### src/rtl/ibex_pkg.sv
// Shared LSU types: load/store access width and the attributes captured
// when a data request is granted.
package ibex_pkg;

  typedef enum logic [1:0] {
    LS_WORD = 2'b00,
    LS_HALF = 2'b01,
    LS_BYTE = 2'b10
  } ls_type_e;

  typedef struct packed {
    logic       we;
    ls_type_e   ls_type;
    logic       sign_ext;
    logic [1:0] offset;
    logic       split;
  } lsu_req_attr_t;

  localparam lsu_req_attr_t LSU_REQ_ATTR_RESET = '{
    we:       1'b0,
    ls_type:  LS_WORD,
    sign_ext: 1'b0,
    offset:   2'b00,
    split:    1'b0
  };

endpackage

### src/rtl/ibex_load_data_extend.sv
// Combinational load-data aligner: picks the addressed bytes out of one or two
// aligned response words and zero- or sign-extends them to 32 bits.
module ibex_load_data_extend
  import ibex_pkg::*;
(
  input  logic [31:0] first,
  input  logic [31:0] second,
  input  ls_type_e    ls_type,
  input  logic [1:0]  offset,
  input  logic        split,
  input  logic        sign_ext,
  output logic [31:0] data
);

  logic [31:0] aligned;

  // A split access takes the upper bytes of the first beat as its low bytes and
  // fills the rest from the bottom of the second beat.
  always_comb begin
    aligned = first;
    if (split) begin
      case (offset)
        2'd1:    aligned = {second[7:0],  first[31:8]};
        2'd2:    aligned = {second[15:0], first[31:16]};
        2'd3:    aligned = {second[23:0], first[31:24]};
        default: aligned = first;
      endcase
    end else begin
      case (offset)
        2'd1:    aligned = {8'h00,  first[31:8]};
        2'd2:    aligned = {16'h0000, first[31:16]};
        2'd3:    aligned = {24'h000000, first[31:24]};
        default: aligned = first;
      endcase
    end
  end

  always_comb begin
    data = aligned;
    case (ls_type)
      LS_HALF: data = {{16{sign_ext & aligned[15]}}, aligned[15:0]};
      LS_BYTE: data = {{24{sign_ext & aligned[7]}}, aligned[7:0]};
      default: data = aligned;
    endcase
  end

endmodule

### src/rtl/ibex_lsu_resp_unit.sv
// Tracks one outstanding LSU data request and turns its response beat(s) into a
// register-file write. Define IBEX_LSU_MISALIGNED_EN for two-beat misaligned accesses.
module ibex_lsu_resp_unit
  import ibex_pkg::*;
#(
  parameter bit ResetAll = 1'b0
) (
  input  logic        clk_i,
  input  logic        rst_ni,
  input  logic        req_issue_i,
  input  logic        req_we_i,
  input  ls_type_e    req_type_i,
  input  logic        req_sign_ext_i,
  input  logic [1:0]  req_offset_i,
  input  logic        req_split_i,
  output logic        ready_o,
  input  logic        data_rvalid_i,
  input  logic [31:0] data_rdata_i,
  input  logic        data_err_i,
  output logic [31:0] rf_wdata_lsu_o,
  output logic        rf_we_lsu_o,
  output logic        lsu_resp_valid_o,
  output logic        lsu_resp_err_o
);

  // Handshake: a request is accepted only in a cycle with req_issue_i && ready_o;
  // ready_o stays low until the final response beat has been seen, response beats
  // are consumed only while a request is outstanding, and lsu_resp_valid_o is a
  // single-cycle pulse in the same cycle as the final beat.
`ifdef IBEX_LSU_MISALIGNED_EN
  typedef enum logic [1:0] {
    IDLE        = 2'd0,
    WAIT_FIRST  = 2'd1,
    WAIT_SECOND = 2'd2
  } resp_state_e;
`else
  typedef enum logic {
    IDLE       = 1'b0,
    WAIT_FIRST = 1'b1
  } resp_state_e;
`endif

  resp_state_e   state_q;
  lsu_req_attr_t attr_q, attr_d;
  logic          final_beat;
  logic          resp_err;
  logic [31:0]   ext_first, ext_second, ext_data;
  logic          ext_split;

  assign ready_o = (state_q == IDLE);

  always_comb begin
    attr_d = attr_q;
    if (ready_o && req_issue_i) begin
      attr_d.we       = req_we_i;
      attr_d.ls_type  = req_type_i;
      attr_d.sign_ext = req_sign_ext_i;
      attr_d.offset   = req_offset_i;
      attr_d.split    = req_split_i;
    end
  end

  if (ResetAll) begin : g_attr_rst
    always_ff @(posedge clk_i or negedge rst_ni) begin
      if (!rst_ni) begin
        attr_q <= LSU_REQ_ATTR_RESET;
      end else begin
        attr_q <= attr_d;
      end
    end
  end else begin : g_attr_norst
    always_ff @(posedge clk_i) begin
      attr_q <= attr_d;
    end
  end

`ifdef IBEX_LSU_MISALIGNED_EN
  logic        err_q;
  logic [31:0] first_q, first_d;

  assign final_beat = data_rvalid_i &
                      (((state_q == WAIT_FIRST) & ~attr_q.split) | (state_q == WAIT_SECOND));
  // A first-beat error is held and only reported alongside the second beat.
  assign resp_err   = data_err_i | err_q;
  assign first_d    = (state_q == WAIT_FIRST && data_rvalid_i && attr_q.split) ?
                      data_rdata_i : first_q;
  assign ext_first  = (state_q == WAIT_SECOND) ? first_q : data_rdata_i;
  assign ext_second = data_rdata_i;
  assign ext_split  = attr_q.split;

  if (ResetAll) begin : g_first_rst
    always_ff @(posedge clk_i or negedge rst_ni) begin
      if (!rst_ni) begin
        first_q <= 32'h0;
      end else begin
        first_q <= first_d;
      end
    end
  end else begin : g_first_norst
    always_ff @(posedge clk_i) begin
      first_q <= first_d;
    end
  end
`else
  assign final_beat = data_rvalid_i & (state_q == WAIT_FIRST);
  // Without misaligned support a split request is rejected on its only beat.
  assign resp_err   = data_err_i | attr_q.split;
  assign ext_first  = data_rdata_i;
  assign ext_second = 32'h0;
  assign ext_split  = 1'b0;
`endif

  always_ff @(posedge clk_i or negedge rst_ni) begin
    if (!rst_ni) begin
      state_q <= IDLE;
`ifdef IBEX_LSU_MISALIGNED_EN
      err_q   <= 1'b0;
`endif
    end else begin
      case (state_q)
        IDLE: begin
          if (req_issue_i) begin
            state_q <= WAIT_FIRST;
`ifdef IBEX_LSU_MISALIGNED_EN
            err_q   <= 1'b0;
`endif
          end
        end
        WAIT_FIRST: begin
          if (data_rvalid_i) begin
`ifdef IBEX_LSU_MISALIGNED_EN
            if (attr_q.split) begin
              state_q <= WAIT_SECOND;
              err_q   <= data_err_i;
            end else begin
              state_q <= IDLE;
            end
`else
            state_q <= IDLE;
`endif
          end
        end
`ifdef IBEX_LSU_MISALIGNED_EN
        WAIT_SECOND: begin
          if (data_rvalid_i) begin
            state_q <= IDLE;
            err_q   <= 1'b0;
          end
        end
`endif
        default: state_q <= IDLE;
      endcase
    end
  end

  ibex_load_data_extend u_load_data_extend (
    .first    (ext_first),
    .second   (ext_second),
    .ls_type  (attr_q.ls_type),
    .offset   (attr_q.offset),
    .split    (ext_split),
    .sign_ext (attr_q.sign_ext),
    .data     (ext_data)
  );

  assign lsu_resp_valid_o = final_beat;
  assign lsu_resp_err_o   = final_beat & resp_err;
  assign rf_we_lsu_o      = final_beat & ~attr_q.we & ~resp_err;
  assign rf_wdata_lsu_o   = rf_we_lsu_o ? ext_data : 32'h0;

endmodule
### config.mk
export PLATFORM = asap7
export DESIGN_NAME = ibex_lsu_resp_unit
export DESIGN_NICKNAME = d
export VERILOG_FILES = /design/src/rtl/ibex_pkg.sv /design/src/rtl/ibex_load_data_extend.sv /design/src/rtl/ibex_lsu_resp_unit.sv
export SDC_FILE = /design/constraint.sdc
export NUM_CORES = 1
export LEC_CHECK = 0
export ABC_AREA = 0
export ABC_CLOCK_PERIOD_IN_PS = 260
export BUFFER_PORTS_ARGS = -buffer_cell BUFx3_ASAP7_75t_R
export CAP_MARGIN = 0
export CORE_ASPECT_RATIO = 1.2
export CORE_MARGIN = 1
export CORE_UTILIZATION = 47
export CORNER = BC
export CTS_CLUSTER_DIAMETER = 5
export CTS_CLUSTER_SIZE = 30
export DETAILED_ROUTE_END_ITERATION = 16
export PLACE_DENSITY = 0.86
export SYNTH_ARGS = -nofsm -noshare
export SYNTH_HDL_FRONTEND = slang
export SYNTH_SLANG_ARGS = --single-unit
### constraint.sdc
# times in ps, capacitances in fF
create_clock -name clk_i -period 260 [get_ports clk_i]
set_input_delay 52 -clock clk_i [delete_from_list [all_inputs] [get_ports clk_i]]
set_output_delay 52 -clock clk_i [all_outputs]
set_load 2 [all_outputs]
-- Yosys cells after proc, flatten, opt, wreduce, memory -nomap -nowiden
Index checks and enable logic that the tools add are counted.
- flip-flop bits (word level): 8
- bits of input ports: 44
- output and inout bits: 36
- logic and storage cells: 28
- equal/unequal tests: 5
- muxes and demuxes: 6
- bitwise operators: 10
- reductions and logical operators: 1
- operators by type and width (cell ; count):
    $pmux W32 S3 ; 1
    $pmux W32 S2 ; 1
    $mux W32 ; 1
    $and A1 B1 Y1 ; 6
    $eq A2 B2 Y1 const B ; 3
    $eq A2 B1 Y1 const B ; 2
    $not A1 Y1 ; 3
    $mux W1 ; 2
    $pmux W1 S2 ; 1
    $logic_and A1 B1 Y1 ; 1
    $or A1 B1 Y1 ; 1

-- Logic depth before layout (Yosys ltp)
Gate-level depths: netlist of run 1.
- depth in word-level cells: 5
- mapped depth: 6
- depth with buffers taken out: 4

-- Modules after synthesis
Synthesis of run 1 repeated with hierarchy kept, for this count alone.
- cells, all modules: 279
- area total of the unflattened synthesis: 28.941 sq um
- by module, submodules not included (module ; times used ; cells each ; area each (sq um) ; sequential area each (sq um)):
    ibex_load_data_extend ; 1 ; 205 ; 20.762 ; 0.000
    ibex_lsu_resp_unit ; 1 ; 74 ; 8.179 ; 2.420

-- Worst setup path before layout of run 1
No wires, ideal clock.
- path type: reg-to-output
- start: register state_q
- end: output port rf_wdata_lsu_o[22]
- arrival time: 164.5 ps
- data required time: 208.0 ps
- path slack: 43.5 ps
- stages on the path, launching flop included: 7
- buffers on the path: 2
- path through: DFFASRHQNx1 > BUFx6f > INVx2 > AND2x4 > AND4x2 > BUFx2 > OA21x2
- longest elaborated chain between the ends: 4
- RTL lines (element ; line ; RTL):
    from (decl) ; ibex_lsu_resp_unit.sv:43 ; resp_state_e state_q;
    from (signal assigned) ; ibex_lsu_resp_unit.sv:115 ; state_q <= IDLE;
    from (signal assigned) ; ibex_lsu_resp_unit.sv:123 ; state_q <= WAIT_FIRST;
    from (signal assigned) ; ibex_lsu_resp_unit.sv:139 ; state_q <= IDLE;
    $and A1 B1 Y1 ; ibex_lsu_resp_unit.sv:105 ; assign final_beat = data_rvalid_i & (state_q == WAIT_FIRST);
    via lsu_resp_valid_o ; ibex_lsu_resp_unit.sv:22 ; output logic lsu_resp_valid_o,
    $and A1 B1 Y1 (2 in series) ; ibex_lsu_resp_unit.sv:168 ; assign rf_we_lsu_o = final_beat & ~attr_q.we & ~resp_err;
    via rf_we_lsu_o ; ibex_lsu_resp_unit.sv:21 ; output logic rf_we_lsu_o,
    $mux W32 ; ibex_lsu_resp_unit.sv:169 ; assign rf_wdata_lsu_o = rf_we_lsu_o ? ext_data : 32'h0;
    to (decl) ; ibex_lsu_resp_unit.sv:20 ; output logic [31:0] rf_wdata_lsu_o,
The timed path passes the listed nets, and every way through them passes these cells.

-- Worst setup path in the final report of run 1
- start: register attr_q[4] (netlist name)
- end: output port rf_wdata_lsu_o[26]
- longest elaborated chain between the ends: 3
- elaborated cells between the ends (all ways): 4
- classes of those cells: 2 x eq/ne; 2 x mux
- RTL lines (element ; line ; RTL):
    from (decl) ; ibex_lsu_resp_unit.sv:44 ; lsu_req_attr_t attr_q, attr_d;
    from (signal assigned) ; ibex_lsu_resp_unit.sv:73 ; attr_q <= attr_d;
    $eq A2 B2 Y1 or $eq A2 B1 Y1 (tied branches) ; ibex_load_data_extend.sv:40 ; case (ls_type)
    $pmux W32 S2 * ; ibex_load_data_extend.sv:40 ;
    $mux W32 * ; ibex_lsu_resp_unit.sv:169 ;
Every way passes the cells marked *; elsewhere a longest branch is shown, timed or not.

==> results by group, run 1 <==
Detailed routing
  – Antenna-violating nets left: 0
  – DR iter-0 viols: 77
  – DRT Pass-1 Iters: 4
  – WL/cell: 1.853 um
  – DRC viols: 0
  – Routed WL: 580 um
  – Detail-routed via count per cell: 7.064
  – Via count: 2211

Placement
  – Pre-CTS WS: 24.37 ps
  – Final GP Congestion: 0.5314
  – Hpwl dp: 434.9 um
  – Port Buf Inserts: 79

Finish
  – Layout area overhead: 44.17%
  – Share of layout cells above drive strength 1: 60.84%
  – Filler cell count: 234
  – Ant diodes: 0
  – Nets@finish: 308

Timing
  – Fin Clk Skew: 1.979 ps
  – Max Clk Rate: 3897 MHz
  – Slew @ Worst Pin: 68.42 ps
  – Fin. max-slew vios: 0
  – Endpoints failing hold: 0
  – Final worst slack: 3.377 ps
  – Tcrit/Tclk final: 98.70%
  – # setup viols final: 0
  – Worst slew margin: 78.62%
  – Min Tclk post-route: 256.6 ps

Synthesis
  – Post-Syn Area: 19.51 um^2
  – Syn nets: 232
  – Syn avg cell area: 0.1038 um^2
  – #FFs+latches synth: 8
  – Netlist cell types: 24
  – Register area share after synthesis: 12.41%
  – Syn Inst Count: 188
  – Async SR Flop Fraction: 12.50%
  – Ys flop type: DFFHQNx1
  – YS warnings: 1

Setup path
  – Critical path type: register to primary output
  – CP max-delay cell: DFFHQNx1
  – WP data required: 208 ps
  – Worst-path cell chain: XNOR2x2 -> AND2x2 -> AO32x1 -> OA21x2 -> BUFx3
  – CP max stage delay: 57 ps
  – Startpoint Class: register
  – Crit path DAT: 205 ps
  – R2r setup slk: 120 ps
  – Critical Path Fanout Max: 9
  – Setup crit end kind: primary output
  – R2R cell count: 3
  – Reg2reg start: state_q
  – Reg-to-reg endpoint: attr_q[2]

Pwr
  – Power share of the combinational group: 69.7%
  – Sequential fraction of design power: 20.2%
  – Power Total: 370.8 uW
  – PD cells: 13180 nW/um^2
  – Pleak: 19.45 nW
  – VDD IR max: 5.911 mV
  – Switching part of the total power: 42.86%
  – Clock share of power: 10.1%
  – Internal power: 211.9 uW
  – Psw: 158.9 uW

Die
  – I/O pins: 80
  – Full die area: 71.38 um^2
  – Die Y: 9.057 um
  – Initial core utilization: 49.56%
  – Die width: 7.881 um
  – Core footprint: 39.37 um^2
  – # rows: 25

CTS
  – Htree depth: 1
  – Clk slew on worst S/H paths: 13 ps
  – Worst-skew pair later-pin latency: 29 ps
  – Number of CTS-inserted buffers: 3
  – Total clock sinks: 8
  – TritonCTS clock tree: done
  – Clk root buf: BUFx2
  – Hold buffers post-CTS: 0
  – Max Root-Sink Buffers: 2

Global routing
  – First-pass GRT wire length: 878 um
  – Largest net degree at the start of global routing: 38
  – Aggregate global-route resource usage: 9.557%
  – Gr ovfl total: 0
  – Vias in the first global route: 2024

Job
  – Max cap viols: 0

Run status
  – Outcome: finished, final reports clean

Min path
  – HP Class: input pin to asynchronous set/reset pin
synthesized netlist by cell type (all sizes together) (2+ instances only):
cell | number | area [um^2]
NAND2 | 12 | 1.050
OA211 | 14 | 1.633
AND2 | 19 | 1.720
BUF | 19 | 1.560
AND4 | 2 | 0.2187
AO32 | 23 | 2.683
OA21 | 20 | 2.041
AO21 | 27 | 2.362
INV | 22 | 1.006
DFFHQN | 7 | 2.041
AO211 | 3 | 0.6998
AND3 | 13 | 1.137
critical path: cells and delay by family (launching register included):
family | cells | cell delay, ps
buffers and inverters | 1 | 14
AOI/OAI and AO/OA | 2 | 43
DFF | 1 | 57
xor gates and xnor gates | 1 | 37
and+or+nand+nor | 1 | 24
how the worst max path moves through the flow:
stage / from / endpoint / slack [ps] / cells past startpoint
2_1_floorplan: state_q / rf_wdata_lsu_o[22] / 43 / 6
3_3_place_gp: data_rdata_i[15] / rf_wdata_lsu_o[21] / 25 / 6
3_5_place_dp: data_rdata_i[15] / rf_wdata_lsu_o[27] / 24 / 6
4_1_cts: attr_q[2] / rf_wdata_lsu_o[27] / 0.6 / 5
5_1_grt: attr_q[4] / rf_wdata_lsu_o[26] / -0.3 / 5
6_report: attr_q[4] / rf_wdata_lsu_o[26] / 3 / 5
cell usage in the layout (no fill, tap or decap):
cell,netlist,final
DFFHQNx1,7,5
NAND2x1,12,12
AO32x1,23,23
XNOR2x2,1,1
AO31x2,1,1
DFFASRHQNx1,1,1
AND2x4,1,1
DFFHQNx2,0,2
AO22x1,1,1
INVx3,0,1
INVx1,19,19
BUFx6f,2,2
INVx2,3,2
AND5x2,1,2
AO21x1,27,27
TIEHIx1,1,1
OA21x2,20,20
OAI21x1,1,1
AND3x1,13,13
AO211x2,3,4
BUFx3,2,85
AND2x2,18,18
BUFx2,15,4
BUFx4f,0,1
OA211x2,14,14
AND4x2,1,2
power groups by stage:
stage	logic (mW)	clock network (mW)	registers (mW)
finish	0.258	0.0373	0.0751
global route	0.268	0.0398	0.0756
CTS	0.246	0.0374	0.0739
detailed placement	0.245	0	0.0742
global placement	0.244	0	0.0741
floorplan	0.206	0	0.0708
area by class of cell:
class / instances / area, um^2 / area share (%)
multi-input cells: 140 / 15.02 / 53.40
repair buffers: 88 / 7.844 / 27.89
flip-flops and latches: 8 / 2.449 / 8.709
well taps: 50 / 1.458 / 5.184
inverters: 22 / 1.021 / 3.629
clock buffers: 4 / 0.2916 / 1.037
tie cells: 1 / 0.04374 / 0.1555
cell families (layout without fill, tap and decap cells):
kind of cell | after synthesis | after routing | synth area share (%)
xor gates and xnor gates | 1 | 1 | 0.8221
DFF | 8 | 8 | 12.41
and+or+nand+nor | 47 | 48 | 22.65
buffers and inverters | 41 | 114 | 13.15
other | 1 | 1 | 0.2242
AOI/OAI and AO/OA | 90 | 91 | 50.75
sequential cells by signal, indices dropped and copies added, names as in the netlist:
signal   count
state_q      1
attr_q       7
metrics by stage:
step	setup TNS [ps]	std cells	util, %	cell area [um^2]	hold slack [ps]
after global placement	0	306	68.78	27.08	43.64
final	0	313	71.44	28.12	12.01
after floorplan	0	188	-	19.51	35.10
after CTS	0	310	69.67	27.43	11.74
after detailed placement	0	306	68.78	27.08	43.70
after global routing	-0.2865	313	71.44	28.12	9.841
repair_timing:
| action | CTS | global route |
|---|---|---|
| pin swaps | 1 | 2 |
| endpoints found under the setup margin | 23 | 19 |
| cloned | 0 | 2 |
| setup buffers | 0 | 1 |
| resized for setup | 4 | 6 |
per-layer routing:
layer  wire length [um]  global-route usage (%)
M4                   69                   3.726
M3                  301                   21.53
M5                   30                   2.905
M2                  179                   17.72
M6                    0                       0
M7                    0                       0
Power figures use the tool's default switching activity.
==> inputs of run 2 (changes only) <==
Settings changed: BUFFER_PORTS_ARGS -buffer_cell BUFx3_ASAP7_75t_R to -buffer_cell BUFx2_ASAP7_75t_R.
==> run 2 against run 1 <==
Compared with the run above: cell area decreased by 3.9%; largest cell class unchanged; global-route usage barely moved; highest routed layer unchanged; die area stayed put.
==> results by group, run 2 (synthesis results as in run 1) <==
Detailed routing
  – WL/cell: 1.847 um (-0.34%)
  – M4 WL: 90 um (+30%)
  – DRT Pass-1 Iters: 4 (unchanged)
  – M2 WL: 165 um (-7.8%)
  – Antenna-violating nets left: 0 (unchanged)
  – Via count: 2225 (+0.63%)
  – Highest metal used: M5
  – Detail-routed via count per cell: 7.109 (+0.63%)
  – Routed WL: 578 um (-0.34%)
  – DR iter-0 viols: 90 (+17%)
  – DRC viols: 0 (unchanged)
  – DR WL M3: 296 um (-1.7%)

Die
  – Die Y: 9.057 um (unchanged)
  – Core footprint: 39.37 um^2 (unchanged)
  – Full die area: 71.38 um^2 (unchanged)
  – I/O pins: 80 (unchanged)
  – Die width: 7.881 um (unchanged)
  – # rows: 25 (unchanged)
  – Initial core utilization: 49.56% (unchanged)

Finish
  – Top Registers: attr_q x7, state_q x1
  – Filler cell count: 249 (+6.4%)
  – Largest Register: attr_q
  – Most common cell after layout, fill and taps aside: BUFx2
  – Ant diodes: 0 (unchanged)
  – Max reg flops: 7 (unchanged)
  – Share of layout cells above drive strength 1: 61.22% (+0.38 points)
  – Commonest cells after routing, fill and taps aside: BUFx2, AO21x1, AO32x1
  – Multi-input gate area in the final layout: 15.02 um^2 (unchanged)
  – Nets@finish: 308 (unchanged)
  – Layout area overhead: 38.49%
  – Sequential cell area: 2.464 um^2 (+0.60%)

Placement
  – Hpwl dp: 422.7 um (-2.8%)
  – Final GP Congestion: 0.5350 (+0.68%)
  – Pre-CTS WS: 20.58 ps (-3.790 ps)
  – Port Buf Inserts: 79 (unchanged)

Timing
  – Final setup TNS: 0 ps (unchanged)
  – Worst slew margin: 78.19% (-0.43 points)
  – Endpoints failing hold: 0 (unchanged)
  – Max Clk Rate: 3924 MHz (+0.69%)
  – # setup viols final: 0 (unchanged)
  – Tcrit/Tclk final: 98.03% (-0.68 points)
  – Final worst slack: 5.134 ps (+1.757 ps)
  – Fin Clk Skew: 2.487 ps (+0.5078 ps)
  – Min Tclk post-route: 254.9 ps (-1.757 ps)
  – Slew @ Worst Pin: 69.78 ps (+1.363 ps)
  – Hold Slack: 12.56 ps (+0.5499 ps)
  – Fin. max-slew vios: 0 (unchanged)
  – RSZ-0062 raised after global routing: no

Setup path
  – Worst-path cell chain: INVx3 -> AO211x2 -> AND5x2 -> OA21x2 -> BUFx2
  – Setup crit end kind: primary output
  – Critical Path Fanout Max: 10 (+1)
  – CP max stage delay: 52 ps (-5 ps)
  – Critical path type: register to primary output
  – Startpoint Class: register
  – CP max-delay cell: DFFHQNx2
  – WP data required: 208 ps (about the same)
  – Crit path DAT: 203 ps (-2 ps)

CTS
  – Worst-skew pair later-pin latency: 29 ps (about the same)
  – Setup repair bufs after CTS: 0 (unchanged)
  – Max Root-Sink Buffers: 2 (unchanged)
  – Htree depth: 1 (unchanged)
  – Number of CTS-inserted buffers: 3 (unchanged)
  – TritonCTS clock tree: done
  – Total clock sinks: 8 (unchanged)
  – Clk slew on worst S/H paths: 13 ps (about the same)
  – Clk root buf: BUFx2

Pwr
  – Psw: 158.6 uW (-0.17%)
  – Internal power: 205.7 uW (-2.9%)
  – PD cells: 13490 nW/um^2 (+2.3%)
  – Power share of the combinational group: 69.2% (-0.5 points)
  – Sequential fraction of design power: 20.7% (+0.5 points)
  – Switching part of the total power: 43.54% (+0.68 points)
  – Clock share of power: 10.2% (about the same)
  – Pleak: 17.36 nW (-11%)
  – VDD IR max: 5.518 mV (-6.7%)

Global routing
  – Gr ovfl total: 0 (unchanged)
  – Largest net degree at the start of global routing: 34 (-11%)
  – Aggregate global-route resource usage: 9.556% (about the same)
  – First-pass GRT wire length: 874 um (-0.46%)
  – Vias in the first global route: 1959 (-3.2%)

Run status
  – Outcome: finished, final reports clean

Job
  – Max cap viols: 0 (unchanged)

Min path
  – HP Class: input pin to asynchronous set/reset pin
run 2: cell count changes in the layout (fill, tap and decap cells not counted):
cell,change
BUFx2,+79
DFFHQNx2,+1
BUFx4f,+1
DFFHQNx1,-1
BUFx3,-80
run 2: final timing paths:
kind,slack (ps),start,endpoint,cells after the start
worst max-delay path,5,attr_q[1],rf_wdata_lsu_o[18],5
worst min-delay path,13,rst_ni,state_q,1
worst max register to register,119,state_q,attr_q[2],3
worst min register to register,46,attr_q[6],attr_q[6],2
max in group asynchronous,237,rst_ni,state_q,1
min in group clk_i,29,data_rvalid_i,state_q,2
run 2: power groups by stage:
stage,registers [mW],logic [mW],clock network [mW]
after floorplan,0.0708,0.206,0
after global placement,0.0738,0.238,0
after detailed placement,0.0738,0.240,0
after CTS,0.0741,0.244,0.0375
after global routing,0.0761,0.262,0.0396
final,0.0753,0.252,0.0371
run 2: layer usage:
| metal | vias up | GRT usage (%) |
|---|---|---|
| M7 | - | 0 |
| M6 | 0 | 0 |
| M5 | 0 | 2.905 |
| M4 | 45 | 3.786 |
| M3 | 240 | 21.03 |
| M2 | 1088 | 18.25 |
| M1 | 852 | - |
run 2: final cells by class:
| type | instances | share of cell area, % |
|---|---|---|
| clock buffer | 4 | 1.079 |
| inverter | 22 | 3.778 |
| multi-input combinational | 140 | 55.59 |
| sequential | 8 | 9.120 |
| tap | 50 | 5.397 |
| tie | 1 | 0.1619 |
| timing repair buffer | 88 | 24.88 |
run 2: worst max-delay path, delay by kind of cell (launching register included):
kind	cells	cell delay (ps)
simple gates	1	39
compound gates	2	48
flops	1	52
buf+inv	2	33
run 2: timing repair:
item                                    in CTS  in global routing
hold buffers                                 0                  0
endpoints found under the setup margin      17                 23
cloned                                       1                  1
pin swaps                                    1                  0
resized for setup                            3                  7
run 2: metrics by stage:
stage                     utilization (%)  std cells  area (um^2)  power (mW)
after floorplan                         -        188        19.51      0.2771
after global placement              66.07        307        26.01      0.3119
after detailed placement            66.07        307        26.01      0.3136
after CTS                           67.63        312        26.62      0.3557
after global routing                68.63        313        27.02      0.3777
final                               68.63        313        27.02      0.3644
